--- src/rtl/act_wb_ctrl.sv ---
// act_wb_ctrl: packs 8-bit activations into 32-bit words and writes them
// to the selected ping-pong activation bank, yielding to bank reads.
module act_wb_ctrl #(
  parameter int ACTMEMADRWID = 10
) (
  input  logic                    clk,
  input  logic                    rst_n,
  input  logic                    layer_start,
  input  logic                    wbank_sel,
  input  logic [ACTMEMADRWID-1:0] base_addr,
  input  logic [ACTMEMADRWID+2:0] layer_len,
  input  logic                    act_valid,
  input  logic [7:0]              act_data,
  output logic                    act_ready,
  input  logic                    ractmem0ena,
  input  logic                    ractmem1ena,
  output logic                    wactmem0ena,
  output logic                    wactmem1ena,
  output logic                    wactmem0wea,
  output logic                    wactmem1wea,
  output logic [ACTMEMADRWID-1:0] wactmem0addr,
  output logic [ACTMEMADRWID-1:0] wactmem1addr,
  output logic [31:0]             wactmemdata,
  output logic                    busy,
  output logic                    layer_done
);
  localparam int AW = ACTMEMADRWID;
  localparam int LW = ACTMEMADRWID + 3;
  localparam logic [AW-1:0] AONE = {{(AW-1){1'b0}}, 1'b1};
  localparam logic [LW-1:0] LONE = {{(LW-1){1'b0}}, 1'b1};

  typedef enum logic [1:0] {IDLE, RUN, DRAIN, DONE} state_e;

  state_e        state_q;
  logic          bank_q;
  logic          pend_q;
  logic [AW-1:0] addr_q;
  logic [LW-1:0] rem_q;
  logic [1:0]    lane_q;
  logic [31:0]   asm_q;
  logic [31:0]   data_q;

  logic          rd_conf;
  logic          wr_fire;
  logic          accept;
  logic          last;
  logic          commit;
  logic [31:0]   merged;

  // a read on the target bank wins; the other bank never stalls us
  assign rd_conf = bank_q ? ractmem1ena : ractmem0ena;
  assign wr_fire = pend_q && !rd_conf;
  assign act_ready = (state_q == RUN) && (!pend_q || wr_fire);
  assign accept = act_valid && act_ready;
  assign last = (rem_q == LONE);
  assign commit = accept && ((lane_q == 2'd3) || last);
  assign merged = asm_q | ({24'd0, act_data} << {lane_q, 3'b000});

  assign wactmem0ena = wr_fire && !bank_q;
  assign wactmem1ena = wr_fire && bank_q;
  assign wactmem0wea = wactmem0ena;
  assign wactmem1wea = wactmem1ena;
  assign wactmem0addr = addr_q;
  assign wactmem1addr = addr_q;
  assign wactmemdata = data_q;
  assign busy = (state_q != IDLE);
  assign layer_done = (state_q == DONE);

  always_ff @(posedge clk) begin
    if (!rst_n) begin
      state_q <= IDLE;
      bank_q  <= 1'b0;
      pend_q  <= 1'b0;
      addr_q  <= '0;
      rem_q   <= '0;
      lane_q  <= '0;
      asm_q   <= '0;
      data_q  <= '0;
    end else begin
      if (wr_fire) begin
        addr_q <= addr_q + AONE;
      end
      if (commit) begin
        pend_q <= 1'b1;
        data_q <= merged;
      end else if (wr_fire) begin
        pend_q <= 1'b0;
      end
      if (accept) begin
        rem_q <= rem_q - LONE;
        if (commit) begin
          lane_q <= '0;
          asm_q  <= '0;
        end else begin
          lane_q <= lane_q + 2'd1;
          asm_q  <= merged;
        end
      end
      unique case (state_q)
        IDLE: begin
          if (layer_start) begin
            bank_q  <= wbank_sel;
            addr_q  <= base_addr;
            rem_q   <= layer_len;
            lane_q  <= '0;
            asm_q   <= '0;
            state_q <= (layer_len == '0) ? DONE : RUN;
          end
        end
        RUN: begin
          if (accept && last) begin
            state_q <= DRAIN;
          end
        end
        DRAIN: begin
          if (wr_fire) begin
            state_q <= DONE;
          end
        end
        DONE: begin
          state_q <= IDLE;
        end
      endcase
    end
  end
endmodule

--- config.mk ---
export PLATFORM = asap7
export DESIGN_NAME = act_wb_ctrl
export DESIGN_NICKNAME = d
export VERILOG_FILES = /design/src/rtl/act_wb_ctrl.sv
export SDC_FILE = /design/constraint.sdc
export NUM_CORES = 1
export LEC_CHECK = 0
export BUFFER_PORTS_ARGS = -buffer_cell BUFx2_ASAP7_75t_R
export CAP_MARGIN = 30
export CORE_MARGIN = 1.2
export CORE_UTILIZATION = 50
export CORNER = WC
export CTS_BUF_LIST = BUFx8_ASAP7_75t_R
export DETAILED_ROUTE_END_ITERATION = 12
export HOLD_SLACK_MARGIN = 12.0
export PLACE_DENSITY = 0.76
export SETUP_SLACK_MARGIN = 2.0
export SLEW_MARGIN = 20
export SYNTH_ARGS = -nofsm -noshare
export SYNTH_HDL_FRONTEND = slang
export SYNTH_SLANG_ARGS = --single-unit
export TNS_END_PERCENT = 100
--- constraint.sdc ---
# times in ps, capacitances in fF
create_clock -name clk -period 440 [get_ports clk]
set_input_delay 0 -clock clk [delete_from_list [all_inputs] [get_ports clk]]
set_output_delay 0 -clock clk [all_outputs]
set_load 3 [all_outputs]
==> summary.txt, run 1 <==
Clocking
  • H-tree depth: 3
  • Maximum number of buffers from clock root to sink: 2
  • Insertion delay to the later sink of the worst-skew pair: between 70 and 80 ps
  • Post-CTS setup repair buffer count: 0
  • Clk sinks: a little over 90
  • Num CTS Buffers: 9
  • CTS tree: built
  • Clk Tree Root Cell: BUFx8
  • Clock-pin slew of the registers on the worst-case setup and hold paths: roughly 27 ps

Global route
  • Vias in the first global route: around 5000
  • GR Util All Layers: 0.0878
  • Maximum number of pins on one net before global-route repair: 42
  • Global-route wire length before repair: between 2000 and 2500 um
  • Total congestion overflow: 0

Timing
  • Setup repair after global routing missed its margin: false
  • Tightest slew margin relative to the limit: 0.391
  • Final hold slack: around 15 ps
  • Transition time at the pin with the least slew margin: between 150 and 200 ps
  • Max-slew violation count: 0
  • Final clock skew: around 4.8 ps
  • Highest clock rate: about 2400 MHz
  • Smallest setup slack after layout: 16.4 ps
  • Hold violation count in the final report: 0
  • Ratio of final minimum period to clock period: 0.963
  • Setup-violating endpoint count in the final report: 0
  • Crit path time final: 424 ps

Placement
  • Last weighted congestion value of the routability-driven placer: 0.523
  • Port Buffers: 96
  • DP HPWL: 1100 um
  • Post-placement setup slack: 20.8 ps

Synth
  • Synth area leader: DFFHQNx1
  • Synth Instances: between 600 and 700
  • Share of the synthesized area in the top cell type: 0.377
  • Count of different cell masters after synthesis: 35
  • Register area share after synthesis: 0.377
  • Syn_area_per_cell: approximately 0.12 um^2
  • Async SR Flop Fraction: 0
  • Dominant cells by area after synthesis: DFFHQNx1, AO21x1, OA211x2
  • Netlist Area Pre-Place: 72.0 um^2
  • Net count after synthesis: roughly 640
  • Syn. warnings: 1
  • Number of flip-flops and latches in the synthesized netlist: 93
  • Predominant post-synthesis flop cell: DFFHQNx1

Route
  • Detail Route M3 WL: between 700 and 800 um
  • Average routed wire per standard cell: around 1.9 um
  • Number of detailed-routing iterations run before antenna repair: 4
  • Final wirelength: 1510 um
  • Routed length on M4: ~180 um
  • Count of vias placed by the detailed router: 5440
  • Remaining antenna violation count after routing: 0
  • Via density per instance: between 6 and 7
  • M2 Wirelength: around 570 um
  • DRC violations left: 0
  • 1st-iter DRT viols: about 170

Final layout
  • Filler instances: 720
  • Area added between synthesis and finish: 13.4%
  • Share of cells above drive strength 1: 0.400
  • Storage element area: about 27 um^2
  • Multi-input gate area: 32.2 um^2
  • Antenna Cells: 0
  • Net count, final: between 700 and 800

Setup path
  • Crit path required time: 499 ps
  • Cell type with the highest occurrence count on the critical path: AND4x2
  • Cell with the largest stage delay on the worst path: DFFHQNx1
  • Crit path arrival time: slightly below 500 ps
  • Type of element launching the critical path: flop
  • Longest individual stage delay on the worst path: around 84 ps
  • Cell class contributing the biggest share of worst-path delay: compound AO/OA/AOI/OAI gates
  • Crit path buffers/inverters: 1
  • Max Fanout on Critical Path: 22
  • Path type of the worst setup path: reg -> reg
  • Crit-path cells: AND4x2, AND4x2, AO21x2, BUFx3, AO21x1, OA211x2
  • CP endpoint kind: flop

Min path
  • Hold Path Class: in -> reg

Die
  • Die H: about 14 um
  • Row count: 43
  • Top-level I/O count: 97
  • Starting density of the core: 0.520
  • Die area: approximately 210 um^2
  • Standard cell core area: approximately 140 um^2
  • Width of the die: approximately 14 um

Power and ir drop
  • VDD IR-drop max: 2.23 mV
  • Power density normalized to cell area: a little over 5000 nW/um^2
  • Pleak: 1100 nW

Run
  • Maxcap violations: 0

Status
  • Run status: complete, no violations
worst paths after layout:
| path | startpoint | endpoint | slack (ps) | cells past startpoint |
|---|---|---|---|---|
| max | rem_q[7] | wactmemdata[1] | 16 | 6 |
| max reg2reg | rem_q[7] | wactmemdata[1] | 16 | 6 |
| min reg2reg | asm_q[26] | asm_q[26] | 82 | 1 |
| min | layer_len[7] | rem_q[7] | 15 | 4 |
synthesized netlist by cell type, types with 11 or more instances:
library cell / n
NOR2x1: 17
AND2x2: 19
OA21x2: 13
OR3x1: 11
DFFHQNx1: 93
BUFx6f: 17
AND4x1: 11
NAND2x1: 15
BUFx2: 59
INVx1: 98
AND3x1: 46
OA211x2: 41
AO21x1: 97
per-layer routing:
metal | part of all wire | track usage | up-vias
M7 | 0 | 0 | -
M6 | 0 | 0 | 0
M5 | 0.025 | 0.0252 | 0
M4 | 0.12 | 0.0287 | 45
M3 | 0.48 | 0.172 | 381
M2 | 0.37 | 0.201 | 2808
M1 | - | - | 2206
where the power goes:
group | switching, mW | internal (mW) | total, mW
clock network | 0.0705 | 0.0598 | 0.130
logic | 0.0431 | 0.0375 | 0.0813
registers | 0.00476 | 0.206 | 0.211
total | 0.118 | 0.303 | 0.423
placed cells by master (no fill, tap or decap), types with 13 or more instances in the layout:
cell type,netlist,routed
AO21x1,97,95
AND2x2,19,19
BUFx2,59,174
OA211x2,41,41
NOR2x1,17,17
AND3x1,46,46
OA21x2,13,13
INVx1,98,100
DFFHQNx1,93,93
NAND2x1,15,15
cell families (layout without fill, tap and decap cells):
logic type | count (synthesis) | count (layout) | synth area share
xor gates and xnor gates | 3 | 3 | 0.00668
buffers and inverters | 187 | 296 | 0.177
and+or+nand+nor | 140 | 140 | 0.180
AOI/OAI and AO/OA | 180 | 180 | 0.260
DFF | 93 | 93 | 0.377
worst reg2reg max path: cells and delay by family, from the launching register on:
family	cells	stage delay, ps
compound gates	3	135
buf+inv	1	63
flops	1	84
simple gates	2	122
sequential cells by signal, indices dropped and copies added (netlist names):
register and cells:
pend_q 1, asm_q 32, lane_q 2, bank_q 1
rem_q 13, wactmem0addr 10, state_q 2, wactmemdata 32
cell type report:
class / instances / area share
clock buffers: 9 / 0.0193
clock inverters: 7 / 0.00643
inverters: 99 / 0.0532
multi-input cells: 323 / 0.394
flip-flops and latches: 93 / 0.332
well taps: 86 / 0.0307
repair buffers: 181 / 0.164
stage by stage:
step	total power, mW	instance area (um^2)	instances	setup TNS (ps)	utilization
2_1_floorplan	0.276	72.0	603	-213	-
3_3_place_gp	0.291	75.6	727	0	0.545
3_5_place_dp	0.292	75.6	727	0	0.545
4_1_cts	0.422	81.5	795	0	0.588
5_1_grt	0.434	81.7	798	0	0.590
6_report	0.423	81.7	798	0	0.590
repair_timing:
item | 4_1_cts | 5_1_grt
hold buffers | 52 | 3
endpoints found under the hold margin | 50 | 3
endpoints found under the setup margin | 0 | 2
resized for setup | 0 | 1
No activity file was read; power rests on OpenSTA's default activity.
==> run 2, diff against run 1 <==
--- a/config.mk
+++ b/config.mk
@@ -12,6 +12,7 @@
 export CORNER = WC
 export CTS_BUF_LIST = BUFx8_ASAP7_75t_R
 export DETAILED_ROUTE_END_ITERATION = 12
+export GPL_TIMING_DRIVEN = 0
 export HOLD_SLACK_MARGIN = 12.0
 export PLACE_DENSITY = 0.76
 export SETUP_SLACK_MARGIN = 2.0
==> run 2 against run 1 <==
Clock power is 5% higher. Core utilization is 4.4 points higher. Cell area is 7.5% higher. Setup slack worse by 7.7 ps. Wire length is 7.1% higher. Count of clock-buffer cells in the layout is 3 higher. Critical endpoint is now wactmemdata[27].
==> summary.txt, run 2 (synthesis gave the netlist of run 1 again) <==
Status
  • Run status: complete, no violations (unchanged)

Power and ir drop
  • VDD IR-drop max: 2.21 mV (was 2.23 mV)
  • Pleak: 1300 nW (was 1100 nW)
  • Net switching share of the total power: 0.260 (was 0.280)
  • Power density normalized to cell area: 4970 nW/um^2 (was 5170 nW/um^2)
  • Clock group share of total power: 0.314 (was 0.308)
  • Combinational Power Share: 0.203 (was 0.192)
  • Net switching power: 114 uW (was 118 uW)
  • Reg power frac: 0.484 (was 0.499)
  • Cell internal pwr: 322 uW (was 303 uW)

Route
  • 1st-iter DRT viols: 132 (was 165)
  • Count of vias placed by the detailed router: 5763 (was 5440)
  • Average routed wire per standard cell: 1.89 um (about the same)
  • Number of detailed-routing iterations run before antenna repair: 4 (unchanged)
  • Via density per instance: 6.74 (was 6.82)
  • Remaining antenna violation count after routing: 0 (unchanged)
  • DRC violations left: 0 (unchanged)
  • Final wirelength: 1610 um (was 1510 um)

Die
  • Die H: 14.4 um (unchanged)
  • Standard cell core area: 139 um^2 (unchanged)
  • Width of the die: 14.4 um (unchanged)
  • Top-level I/O count: 97 (unchanged)
  • Row count: 43 (unchanged)
  • Die area: 207 um^2 (unchanged)
  • Starting density of the core: 0.520 (unchanged)

Clocking
  • Num CTS Buffers: 9 (unchanged)
  • Maximum number of buffers from clock root to sink: 2 (unchanged)
  • Clk sinks: 93 (unchanged)
  • Clock-pin slew of the registers on the worst-case setup and hold paths: 26 ps (was 27 ps)
  • Clk Tree Root Cell: BUFx8 (unchanged)
  • CTS tree: built (unchanged)
  • H-tree depth: 3 (unchanged)
  • Insertion delay to the later sink of the worst-skew pair: 78 ps (about the same)

Min path
  • Hold Path Class: in -> reg (unchanged)

Timing
  • Final clock skew: 4.95 ps (was 4.84 ps)
  • Highest clock rate: 2320 MHz (was 2360 MHz)
  • Setup repair after global routing missed its margin: true (was false)
  • Max-slew violation count: 0 (unchanged)
  • Crit path time final: 431 ps (was 424 ps)
  • Setup total negative slack: 0 ps (unchanged)
  • Transition time at the pin with the least slew margin: 113 ps (was 195 ps)
  • Ratio of final minimum period to clock period: 0.980 (was 0.963)
  • Tightest slew margin relative to the limit: 0.646 (was 0.391)
  • Setup-violating endpoint count in the final report: 0 (unchanged)
  • Final hold slack: 14.3 ps (was 15.2 ps)
  • Hold violation count in the final report: 0 (unchanged)

Global route
  • GR Util All Layers: 0.0949 (was 0.0878)
  • Maximum number of pins on one net before global-route repair: 14 (was 42)
  • Vias in the first global route: 5534 (was 5061)
  • Total congestion overflow: 0 (unchanged)
  • Global-route wire length before repair: 2580 um (was 2410 um)

Setup path
  • Crit path required time: 514 ps (was 499 ps)
  • Crit path arrival time: 505 ps (was 482 ps)
  • Path type of the worst setup path: reg -> reg (unchanged)
  • CP endpoint kind: flop (unchanged)
  • Max Fanout on Critical Path: 10 (was 22)
  • Type of element launching the critical path: flop (unchanged)

Final layout
  • Antenna Cells: 0 (unchanged)
  • Area added between synthesis and finish: 21.9% (was 13.4%)
  • Most used cells in the layout excluding fill and tap cells: BUFx2, INVx1, AO21x1, DFFHQNx1, AND3x1 (unchanged)
  • Share of cells above drive strength 1: 0.445 (was 0.400)
  • Share of the core filled with cells in the final layout: 0.634 (was 0.590)
  • Most common library cell in the layout ignoring fill and taps: BUFx2 (unchanged)
  • Net count, final: 803 (was 745)

Placement
  • DP HPWL: 1190 um (was 1100 um)
  • Last weighted congestion value of the routability-driven placer: 0.544 (was 0.523)
  • Port Buffers: 96 (unchanged)

Run
  • Maxcap violations: 0 (unchanged)
-- run 2: worst max-delay path: stages, from the launching register on --
cell	delay, ps
DFFHQNx1	85
AND4x2	58
AND4x2	59
AO21x1	34
BUFx6f	32
NAND2x2	20
BUFx12f	31
BUFx12f	27
OA211x2	50
BUFx6f	27
-- run 2: cell type report --
class / instances / area (um^2)
timing repair buffer: 157 / 11.5
clock buffer: 12 / 2.10
tap: 86 / 2.51
clock inverter: 3 / 0.146
buffer: 82 / 7.76
inverter: 99 / 4.34
fill: 764 / 50.7
sequential: 93 / 27.1
multi-input combinational: 323 / 32.4
-- run 2: what timing repair did --
item / in CTS / in global routing
hold buffers: 44 / 3
cloned: 0 / 1
resized for setup: 8 / 3
hold endpoints to repair: 48 / 3
setup buffers: 8 / 5
setup endpoints to repair: 70 / 61
pin swaps: 1 / 0
-- run 2: stage by stage --
stage          setup slack [ps]  power (mW)  instances  instance area, um^2
3_3_place_gp              -34.6       0.295        785                 81.5
5_1_grt                   -2.42       0.447        855                 87.8
4_1_cts                    1.92       0.435        852                 87.8
3_5_place_dp              -36.3       0.296        785                 81.5
2_1_floorplan             -8.64       0.276        603                 72.0
6_report                   8.73       0.437        855                 87.8
-- run 2: metal layers --
layer | track usage | wire length [um]
M2 | 0.198 | 598
M3 | 0.197 | 785
M4 | 0.0321 | 177
M5 | 0.0336 | 53
M6 | 0 | 0
M7 | 0 | 0
-- run 2: worst paths after layout --
path	from	slack (ps)	cells after the start	endpoint
setup / recovery	rem_q[4]	9	9	wactmemdata[27]
setup reg to reg	rem_q[4]	9	9	wactmemdata[27]
hold reg to reg	asm_q[29]	80	1	asm_q[29]
hold / removal	base_addr[5]	14	4	wactmem0addr[5]
-- run 2: power by group through the flow --
stage | Combinational [mW] | Clock, mW | Sequential, mW
5_1_grt | 0.0922 | 0.144 | 0.211
4_1_cts | 0.0856 | 0.138 | 0.211
2_1_floorplan | 0.0571 | 0 | 0.219
3_5_place_dp | 0.0758 | 0 | 0.220
6_report | 0.0884 | 0.137 | 0.211
3_3_place_gp | 0.0751 | 0 | 0.220
